<file path="src/rtl/uart_rx_engine.sv">
// uart_rx_engine: oversampling-free UART receiver, one RX sample per bit
// time; 7/8 data bits, optional odd/even parity, one stop bit.
// Ports: clk, rst (async, active high); EIGHT/PEN/OHEL/k frame config
// latched at start detect; RX serial in; READ_CLR read strobe;
// RX_DATA, RXRDY, PERR, FERR, OVF received character and status.
// UART_RX_SYNC2_EN: adds a 2-flop synchronizer ahead of the RX register.
module uart_rx_engine (
  input  logic        clk,
  input  logic        rst,
  input  logic        EIGHT,
  input  logic        PEN,
  input  logic        OHEL,
  input  logic [18:0] k,
  input  logic        RX,
  input  logic        READ_CLR,
  output logic [7:0]  RX_DATA,
  output logic        RXRDY,
  output logic        PERR,
  output logic        FERR,
  output logic        OVF
);

  typedef enum logic [1:0] {
    IDLE,
    START,
    SHIFT,
    STOP
  } state_t;

  state_t      state;
  state_t      state_nx;
  logic        rx_q;
  logic        eight_r;
  logic        pen_r;
  logic        ohel_r;
  logic [18:0] b_r;
  logic [18:0] h_r;
  logic [18:0] timer;
  logic [3:0]  bit_cnt;
  logic [8:0]  bits_r;

  logic [18:0] b_eff;
  logic [3:0]  nbits;
  logic        tick_half;
  logic        tick_bit;
  logic        last_bit;
  logic        start_det;
  logic        half_smp;
  logic        shift_smp;
  logic        frame_done;
  logic [7:0]  data_w;
  logic        par_rx;
  logic        par_calc;
  logic        perr_w;

`ifdef UART_RX_SYNC2_EN
  logic rx_s1;
  logic rx_s2;

  always_ff @(posedge clk or posedge rst) begin
    if (rst) begin
      rx_s1 <= 1'b1;
      rx_s2 <= 1'b1;
      rx_q  <= 1'b1;
    end else begin
      rx_s1 <= RX;
      rx_s2 <= rx_s1;
      rx_q  <= rx_s2;
    end
  end
`else
  always_ff @(posedge clk or posedge rst) begin
    if (rst) rx_q <= 1'b1;
    else     rx_q <= RX;
  end
`endif

  assign b_eff     = (k < 19'd2) ? 19'd2 : k;
  assign nbits     = 4'd7 + {3'd0, eight_r} + {3'd0, pen_r};
  assign tick_half = (timer == h_r - 19'd1);
  assign tick_bit  = (timer == b_r - 19'd1);
  assign last_bit  = (bit_cnt == nbits - 4'd1);

  // State register
  always_ff @(posedge clk or posedge rst) begin
    if (rst) state <= IDLE;
    else     state <= state_nx;
  end

  // Next-state logic
  always_comb begin
    state_nx = state;
    unique case (state)
      IDLE:  if (!rx_q) state_nx = START;
      START: if (tick_half) state_nx = rx_q ? IDLE : SHIFT;
      SHIFT: if (tick_bit && last_bit) state_nx = STOP;
      STOP:  if (tick_bit) state_nx = IDLE;
      default: state_nx = IDLE;
    endcase
  end

  // FSM strobes
  always_comb begin
    start_det  = 1'b0;
    half_smp   = 1'b0;
    shift_smp  = 1'b0;
    frame_done = 1'b0;
    unique case (state)
      IDLE:  start_det  = ~rx_q;
      START: half_smp   = tick_half;
      SHIFT: shift_smp  = tick_bit;
      STOP:  frame_done = tick_bit;
      default: ;
    endcase
  end

  // Timer, bit counter, shift store, latched frame config
  always_ff @(posedge clk or posedge rst) begin
    if (rst) begin
      timer   <= '0;
      bit_cnt <= '0;
      bits_r  <= '0;
      eight_r <= 1'b0;
      pen_r   <= 1'b0;
      ohel_r  <= 1'b0;
      b_r     <= 19'd2;
      h_r     <= 19'd1;
    end else begin
      if (start_det) begin
        timer   <= '0;
        bit_cnt <= '0;
        bits_r  <= '0;
        eight_r <= EIGHT;
        pen_r   <= PEN;
        ohel_r  <= OHEL;
        b_r     <= b_eff;
        h_r     <= b_eff >> 1;
      end else if (half_smp || shift_smp || frame_done) begin
        timer <= '0;
      end else if (state != IDLE) begin
        timer <= timer + 19'd1;
      end
      if (shift_smp) begin
        bits_r[bit_cnt] <= rx_q;
        bit_cnt         <= bit_cnt + 4'd1;
      end
    end
  end

  // Data bits land at index 0.., parity right after the last data bit
  assign data_w   = eight_r ? bits_r[7:0] : {1'b0, bits_r[6:0]};
  assign par_rx   = eight_r ? bits_r[8] : bits_r[7];
  assign par_calc = (^data_w) ^ ohel_r;
  assign perr_w   = pen_r & (par_rx != par_calc);

  // A completing frame beats a coincident read strobe
  always_ff @(posedge clk or posedge rst) begin
    if (rst) begin
      RX_DATA <= '0;
      RXRDY   <= 1'b0;
      PERR    <= 1'b0;
      FERR    <= 1'b0;
      OVF     <= 1'b0;
    end else if (frame_done) begin
      RX_DATA <= data_w;
      RXRDY   <= 1'b1;
      PERR    <= perr_w;
      FERR    <= ~rx_q;
      OVF     <= RXRDY & ~READ_CLR;
    end else if (READ_CLR) begin
      RXRDY <= 1'b0;
      PERR  <= 1'b0;
      FERR  <= 1'b0;
      OVF   <= 1'b0;
    end
  end

endmodule
</file>
<file path="config.mk">
export PLATFORM = ihp-sg13g2
export DESIGN_NAME = uart_rx_engine
export DESIGN_NICKNAME = d
export VERILOG_FILES = /design/src/rtl/uart_rx_engine.sv
export SDC_FILE = /design/constraint.sdc
export NUM_CORES = 1
export LEC_CHECK = 0
export CAP_MARGIN = 20
export CORE_MARGIN = 24
export CORE_UTILIZATION = 35
export DETAILED_ROUTE_END_ITERATION = 8
export DONT_BUFFER_PORTS = 1
export GPL_ROUTABILITY_DRIVEN = 0
export GPL_TIMING_DRIVEN = 0
export HOLD_SLACK_MARGIN = 0.03
export PLACE_DENSITY = 0.62
export SLEW_MARGIN = 20
export SYNTH_ARGS = -nofsm -noshare
export SYNTH_HDL_FRONTEND = slang
export SYNTH_SLANG_ARGS = --single-unit
</file>
<file path="constraint.sdc">
create_clock -name clk -period 1.9 [get_ports clk]
set_input_delay 0.38 -clock clk [delete_from_list [all_inputs] [get_ports clk]]
set_output_delay 0.38 -clock clk [all_outputs]
set_load 0.02 [all_outputs]
</file>
## After elaboration in Yosys (flattened, before gate mapping)

Index checks and enable logic that the tools add are counted.

- Bitwise logic cells: 5
- Reductions and logical operators: 11
- Eq/ne operators: 11
- Add/subtract/negate cells: 7
- $lt $le $gt $ge: 3
- Multiplexer cells: 28

Operator list:

| cell | count |
|---|---|
| 2-to-1 mux 19 bit | 4 |
| equality test 19 bit | 2 |
| adder 19 x 1 -> 19 bit, second input constant | 1 |
| < comparator 19 x 2 -> 1 bit, second input constant | 1 |
| subtractor 18 x 1 -> 19 bit, second input constant | 1 |
| subtractor 19 x 1 -> 19 bit, second input constant | 1 |
| 2-to-1 mux 9 bit | 2 |
| 2-to-1 mux 1 bit | 11 |
| 2-to-1 mux 2 bit | 5 |
| bitwise mux 9 bit | 1 |
| 2-to-1 mux 4 bit | 2 |
| 2-to-1 mux 8 bit | 1 |
| inequality test 2 bit, second input constant | 4 |
| one-hot mux 2 bit (4 select lines) | 1 |
| parity 8 bit | 1 |
| nonzero test 2 bit | 3 |
| < comparator 4 x 5 -> 1 bit, second input constant | 1 |
| adder 3 x 1 -> 4 bit, first input constant | 1 |
| adder 4 x 1 -> 4 bit | 1 |
| adder 4 x 1 -> 4 bit, second input constant | 1 |
| demux 1 bit (select 4 bit) | 1 |
| equality test 2 bit, second input constant | 2 |
| equality test 4 bit | 1 |
| >= comparator 4 x 1 -> 1 bit, second input constant | 1 |
| other kinds (11) | 15 |

- Output and inout bits: 12
- Flip-flop bits (word level): 87
- Input port bits: 26

## Logic depth before layout (Yosys ltp)

Gate-level depths: netlist (run 1).

- Depth in word-level cells: 7
- Gate-level depth with buffers: 13

## Worst setup path after synthesis (run 1)

OpenSTA, ideal clock, no wires.

- Kind: register -> register
- Start: register b_r[7]
- End: register timer[9]
- Required time: 1.780 ns
- Buffers on the path: 5
- Path slack: 0.036 ns
- Arrival: 1.745 ns
- Stages on the path, launching flop included: 14
- Cell sequence: dfrbpq_1 -> buf_16 -> or4_1 -> buf_4 -> or3_1 -> buf_4 -> or3_1 -> a221oi_1 -> and4_1 -> nand3b_1 -> a22oi_1 -> buf_8 -> buf_16 -> nor2_2

- Longest elaborated chain between the ends: 7

Ends and longest elaborated chain:

| element | line | text |
|---|---|---|
| start: declaration | 36 | `logic [18:0] b_r;` |
| start signal: assignment | 126 | `b_r <= 19'd2;` |
| start signal: assignment | 136 | `b_r <= b_eff;` |
| subtractor 19 x 1 -> 19 bit * | 81 | `assign tick_bit = (timer == b_r - 19'd1);` |
| equality test 19 bit * | 81 |  |
| 2-to-1 mux 1 bit | 108 | `unique case (state)` |
| logical OR 1 bit | 138 | `end else if (half_smp \|\| shift_smp \|\| frame_done) begin` |
| logical OR 1 bit * | 138 |  |
| 2-to-1 mux 19 bit | 138 |  |
| 2-to-1 mux 19 bit | 129 | `if (start_det) begin` |
| end signal: assignment | 141 | `timer <= timer + 19'd1;` |
| end: declaration | 38 | `logic [18:0] timer;` |

Every way passes the cells marked *; elsewhere a longest branch is shown, timed or not.
A chain may end at the register's enable or synchronous reset.

## Worst setup path after layout (run 1)

- Start: register b_r[7]
- End: register timer[4]

The elaborated chain is that of the path after synthesis.

==> results of run 1 <==
## kinds of logic (layout without fill, tap and decap cells)
kind of cell              after synthesis  after routing
AOI/OAI and AO/OA                      65             65
xor gates and xnor gates               54             54
buffers and inverters                  75            194
DFF                                    69             69
muxes                                  43             43
and+or+nand+nor                       250            250
## critical path: stages, from the launching register on
cell	delay, ps
dfrbpq_2	200
buf_16	80
or4_1	210
buf_8	90
buf_8	70
or3_1	160
or3_1	150
a221oi_1	230
and4_1	210
nand3b_1	130
a22oi_1	160
buf_8	120
buf_16	70
buf_16	70
nor2_2	30
## state kept, by name (all words and copies together) (netlist names)
register and flops:
timer 19, b_r 19, eight_r 1, OVF 1, bit_cnt 4, RX_DATA 8, RXRDY 1, state 2
pen_r 1, FERR 1, rx_q 1, PERR 1, ohel_r 1, bits_r 9
## power by group
part           total [mW]  internal, mW  switching [mW]
registers            2.50          2.34           0.161
clock network        1.82          1.28           0.540
logic                1.94         0.937            1.00
## cell type report
cell class / count / area, µm² / share of cell area [%]
Multi-Input combinational cell: 412 / 4850 / 45.2
Sequential cell: 69 / 3390 / 31.6
Timing Repair Buffer: 96 / 1030 / 9.60
Clock buffer: 17 / 749 / 6.98
Buffer: 49 / 541 / 5.03
Inverter: 21 / 116 / 1.08
Clock inverter: 11 / 59.9 / 0.558
## how the worst min path moves through the flow
stage | from | to | depth (start not counted)
after floorplan | pen_r | PERR | 2
after global placement | bits_r[7] | RX_DATA[7] | 2
after detailed placement | bits_r[7] | RX_DATA[7] | 2
after CTS | READ_CLR | OVF | 1
after global routing | READ_CLR | OVF | 1
final | READ_CLR | OVF | 1
## placed cells by master (no fill, tap or decap)
master and instances:
a21o_1 7, a21oi_1 13, a21oi_2 5, a221oi_1 5, a22oi_1 9, and2_1 6
and3_1 7, and4_1 6, buf_1 101, buf_16 21, buf_2 15, buf_4 10
buf_8 15, dfrbpq_1 62, dfrbpq_2 7, inv_1 31, inv_2 1, mux2_1 42
mux2_2 1, nand2_1 30, nand2_2 1, nand2b_1 10, nand3_1 23, nand3b_1 13
nand4_1 17, nor2_1 29, nor2_2 13, nor2b_1 27, nor2b_2 3, nor3_1 20
nor3_2 4, nor4_1 9, nor4_2 11, o21ai_1 26, or2_1 3, or3_1 10
or4_1 8, xnor2_1 31, xor2_1 23
## routing by layer
metal	track usage [%]	part of all wire [%]
Metal2	15.7	52
Metal3	9.40	43
Metal4	0.0313	5.5
Metal5	0	0
## per-stage QoR
step,utilization [%],hold slack [ps]
after floorplan,-,294
after detailed placement,36.9,322
after CTS,43.3,122
after global placement,35.9,318
after global routing,43.9,113
final,43.9,141
## what timing repair did
action	CTS	global route
pin swaps	36	31
resized for setup	61	28
setup buffers	48	21
setup endpoints to repair	46	46
==> results.ini, run 1 <==
[sta]
maxSlewHeadroom_pct = 84.0
drv_fanout = 1
setup_violations = 44
finalHoldViolCount = 0
final.setup_skew_ps = 6.60
period_needed_ps = 2090
finalSetupTns_ps = -6330
finalCritPeriodShare_pct = 110
max_freq_mhz = 478
max_slew.worst_pin.slew_ps = 400
rsz0062_at_grt = yes
layout_setup_ws_ps = -191
slew_violations = 0

[detailed_routing]
antenna_left = 0
vias = 4484
post_drt_wl_per_cell_um = 28.8
wl_metal2_um = 10000
wl_metal4_um = 1070
drt_iter0_drc = 343
firstDrtPassIters = 4
route.detailed.drc = 0
route.metal3.wl_um = 8320
wirelength_um = 19400
via_per_inst = 6.64

[clocking]
cts.sinks = 69
clock_latency_ps = 290
htreeDepth = 4
cts_tree = built
cts_made_buffers = 17
cts-root-buf = buf_8
clk_pin_slew_ps = 30
clk_path_buf_depth = 2
postCtsHoldBufs = 0

[final_layout]
fin_cells = 675
drive_gt1_share_pct = 15.9
layout.nets = 692
area_growth_syn_to_layout_pct = 22.3
final_area_mm2 = 0.0107
final.fill_count = 1464
diodes = 0

[placement]
place_inst = 592
postPlaceCellArea_mm2 = 0.00904
pre_cts_slack_ps = -669
port_buffers = 0
post-dp-hpwl_um = 14200

[pwr]
cellPowerDensity_mw_per_mm2 = 583
vdd_drop_max_mv = 21.2
p_leak_nw = 927
p_total_mw = 6.26

[worst_setup_path]
end_kind = flip-flop
worstPathArrival_ps = 2270
r2r_slack_ps = -190
reg2reg_to = timer[4]
crit_start = b_r[7]
worst-setup-path-type = reg2reg
cp-start-kind = flip-flop
reg2reg_from = b_r[7]
reg2reg_depth = 14
cp.required_ps = 2080
cp_max_fo = 8
worstSetupEndpoint = timer[4]

[yosys]
syn_nets = 582
synth_top_area_share_pct = 38.5
avgSynthCellArea_um2 = 15.8
yosysMostFrequentCell = dfrbpq_1
synth_common_cells = dfrbpq_1 (69), mux2_1 (43), buf_1 (33)
synthCells = 556
synth-simple-area-share_pct = 28.0
yosysUniqueCellTypes = 33
ys_seq_elements = 69
muxShareOfSynthArea_pct = 8.89
synth-compound-area-share_pct = 7.50
synth_xor_area_share_pct = 8.93
ys_warn_count = 1
yosys-top-cells-area = dfrbpq_1 (39%), mux2_1 (8.9%), xnor2_1 (5.1%)
syn_area_mm2 = 0.00878
synthFlopType = dfrbpq_1
seq_area_frac_synth_pct = 38.5
synth_area_leader_cell = dfrbpq_1
synth_comb_area_leader = simple AND/OR/NAND/NOR gates

[hold_path]
hold_class = in2reg

[global_route]
grt_max_degree = 17
grt_pass1_wl_um = 30000
grt_usage_pct = 6.12
antenna_found_initial = 0
grt_pass1_vias = 4432
overflow = 0

[floorplanning]
n_tap_cell = 0
die_x_um = 206
core_mm2 = 0.0245
initial_utilization_pct = 35.9
rows = 41
die-area_mm2 = 0.0426
dieHeight_um = 206
ios = 38

[status]
status = complete, but fails checks
violations = max-fanout violations, negative setup slack

[job]
maxCapViolations = 0

Power figures use the tool's default switching activity.
==> inputs of run 2 (changes only) <==
- CORE_UTILIZATION: 35 -> 30
- PLACE_DENSITY: 0.62 -> 0.57
==> run 2 against run 1 <==
Effect of this change:
- the flow still finishes with violations (max-fanout violations, negative setup slack)
- fmax up 2.1%
- sequential cell count unchanged
- via count down 2.8%
- first-iteration DRC count down 1.7%
- register-to-register slack better by 40 ps
- sequential power about the same
- clock skew about the same
- non-clock buffer count down 4
- highest routed layer is now Metal5
==> results.ini, run 2 (same netlist as run 1, synthesis figures left out) <==
[status]
status = complete, but fails checks  ; unchanged
violations = max-fanout violations, negative setup slack  ; unchanged

[final_layout]
regArea_mm2 = 0.00339  ; unchanged
final_cell_mix = buf_1 (97), dfrbpq_1 (62), mux2_1 (42)  ; was buf_1 (101), dfrbpq_1 (62), mux2_1 (42)
area_growth_syn_to_layout_pct = 21.3  ; was 22.3%
multi_input_area_mm2 = 0.00484  ; was 0.00485 mm²
drive_gt1_share_pct = 15.8  ; was 15.9%
final_area_mm2 = 0.0107  ; about the same
final.fill_count = 1782  ; was 1464
top_regs = b_r (19), timer (19), bits_r (9)  ; unchanged
layout_commonest_cell = buf_1  ; unchanged
diodes = 0  ; unchanged
layout.nets = 688  ; was 692
fin_util_pct = 37.5  ; was 43.9%

[hold_path]
worstHoldEndpoint = OVF  ; unchanged
holdPathStages = 1  ; unchanged
worstHoldStart = READ_CLR  ; unchanged
hold_class = in2reg  ; unchanged

[detailed_routing]
wl_metal4_um = 970  ; was 1070 µm
drt_iter0_drc = 337  ; was 343
firstDrtPassIters = 4  ; unchanged
via_per_inst = 6.50  ; was 6.64
vias = 4360  ; was 4484
wl_metal2_um = 9850  ; was 10000 µm
wirelength_um = 19300  ; was 19400 µm
route.metal3.wl_um = 8420  ; was 8320 µm
antenna_left = 0  ; unchanged
route.detailed.drc = 0  ; unchanged
post_drt_wl_per_cell_um = 28.8  ; about the same

[global_route]
antenna_found_initial = 0  ; unchanged
grt_pass1_wl_um = 30100  ; was 30000 µm
overflow = 0  ; unchanged
grt_pass1_vias = 4458  ; was 4432
grt_max_degree = 17  ; unchanged
grt_usage_pct = 5.50  ; was 6.12%

[worst_setup_path]
r2r_slack_ps = -150  ; was -190 ps
worst-setup-path-type = reg2reg  ; unchanged
cp-start-kind = flip-flop  ; unchanged
cp_max_fo = 7  ; was 8
reg2reg_depth = 14  ; unchanged
end_kind = flip-flop  ; unchanged
worstPathArrival_ps = 2230  ; was 2270 ps
cp.required_ps = 2080  ; about the same
reg2reg_from = b_r[4]  ; was b_r[7]
reg2reg_to = bits_r[4]  ; was timer[4]

[sta]
layout_setup_ws_ps = -147  ; was -191 ps
setup_violations = 37  ; was 44
finalSetupTns_ps = -2250  ; was -6330 ps
max_slew.worst_pin.slew_ps = 355  ; was 400 ps
drv_fanout = 1  ; unchanged
rsz0062_at_grt = yes  ; unchanged
period_needed_ps = 2050  ; was 2090 ps
maxSlewHeadroom_pct = 85.8  ; was 84.0%
finalCritPeriodShare_pct = 108  ; was 110%
final.setup_skew_ps = 6.68  ; was 6.60 ps
slew_violations = 0  ; unchanged
max_freq_mhz = 488  ; was 478 MHz
finalHoldViolCount = 0  ; unchanged

[floorplanning]
initial_utilization_pct = 30.9  ; was 35.9%
n_tap_cell = 0  ; unchanged
core_mm2 = 0.0284  ; was 0.0245 mm²
dieHeight_um = 219  ; was 206 µm
die_x_um = 219  ; was 206 µm
rows = 44  ; was 41
ios = 38  ; unchanged
die-area_mm2 = 0.0480  ; was 0.0426 mm²

[clocking]
postCtsHoldBufs = 0  ; unchanged
htreeDepth = 4  ; unchanged
clock_latency_ps = 300  ; was 290 ps
cts_made_buffers = 17  ; unchanged
cts.sinks = 69  ; unchanged
cts-root-buf = buf_8  ; unchanged
clk_path_buf_depth = 2  ; unchanged
clk_pin_slew_ps = 30  ; about the same
cts_tree = built  ; unchanged

[placement]
pre_cts_slack_ps = -648  ; was -669 ps
port_buffers = 0  ; unchanged
postPlaceCellArea_mm2 = 0.00903  ; was 0.00904 mm²
post-dp-hpwl_um = 14400  ; was 14200 µm

[pwr]
p_leak_nw = 1170  ; was 927 nW
cellPowerDensity_mw_per_mm2 = 578  ; was 583 mW/mm²
vdd_drop_max_mv = 17.7  ; was 21.2 mV

[job]
maxCapViolations = 0  ; unchanged

[run 2: routing by layer]
| metal | up-vias | part of all wire, % | track usage [%] |
|---|---|---|---|
| Metal1 | 2202 | - | - |
| Metal2 | 1995 | 51 | 13.5 |
| Metal3 | 157 | 44 | 8.66 |
| Metal4 | 6 | 5.0 | 0.329 |
| Metal5 | - | 0.40 | 0 |
[run 2: where the power goes]
group          switching, mW  internal [mW]  total [mW]
combinational          0.974          0.870        1.84
clock                  0.536           1.28        1.81
sequential             0.164           2.34        2.50
[run 2: per-stage QoR]
step | std cells | hold WS, ps | power, mW
after CTS | 662 | 116 | 6.18
after global placement | 556 | 323 | 4.07
after floorplan | 556 | 294 | 3.76
after detailed placement | 591 | 322 | 4.17
final | 671 | 139 | 6.16
after global routing | 671 | 109 | 6.45
[run 2: worst max-delay path by stage]
stage | start | endpoint | slack (ps) | cells after the start
floorplan | b_r[7] | timer[9] | 40 | 13
global placement | rst | pen_r | -350 | 1
detailed placement | b_r[7] | timer[9] | -650 | 15
CTS | b_r[10] | timer[1] | -140 | 14
global route | b_r[4] | bits_r[4] | -260 | 14
finish | b_r[4] | bits_r[4] | -150 | 14
[run 2: final cells by class]
cell class                 count  area share [%]
inverter                      21            1.09
timing repair buffer          94            9.15
buffer                        47            4.87
clock buffer                  17            7.04
sequential                    69            31.9
clock inverter                11           0.562
multi-input combinational    412            45.4
[run 2: critical path: stages (launching register included)]
cell and delay [ps]:
dfrbpq_2 180, buf_8 80, or4_1 210, buf_8 100, buf_1 70, nor4_2 130
xnor2_1 120, and3_1 140, and4_1 160, nand4_1 120, buf_2 130, buf_8 90
buf_1 80, nor4_2 120, mux2_1 190
[run 2: timing repair]
action | CTS | global route
gates resized for setup | 66 | 23
pin swaps | 40 | 27
setup buffers | 68 | 18
endpoints found under the setup margin | 46 | 46
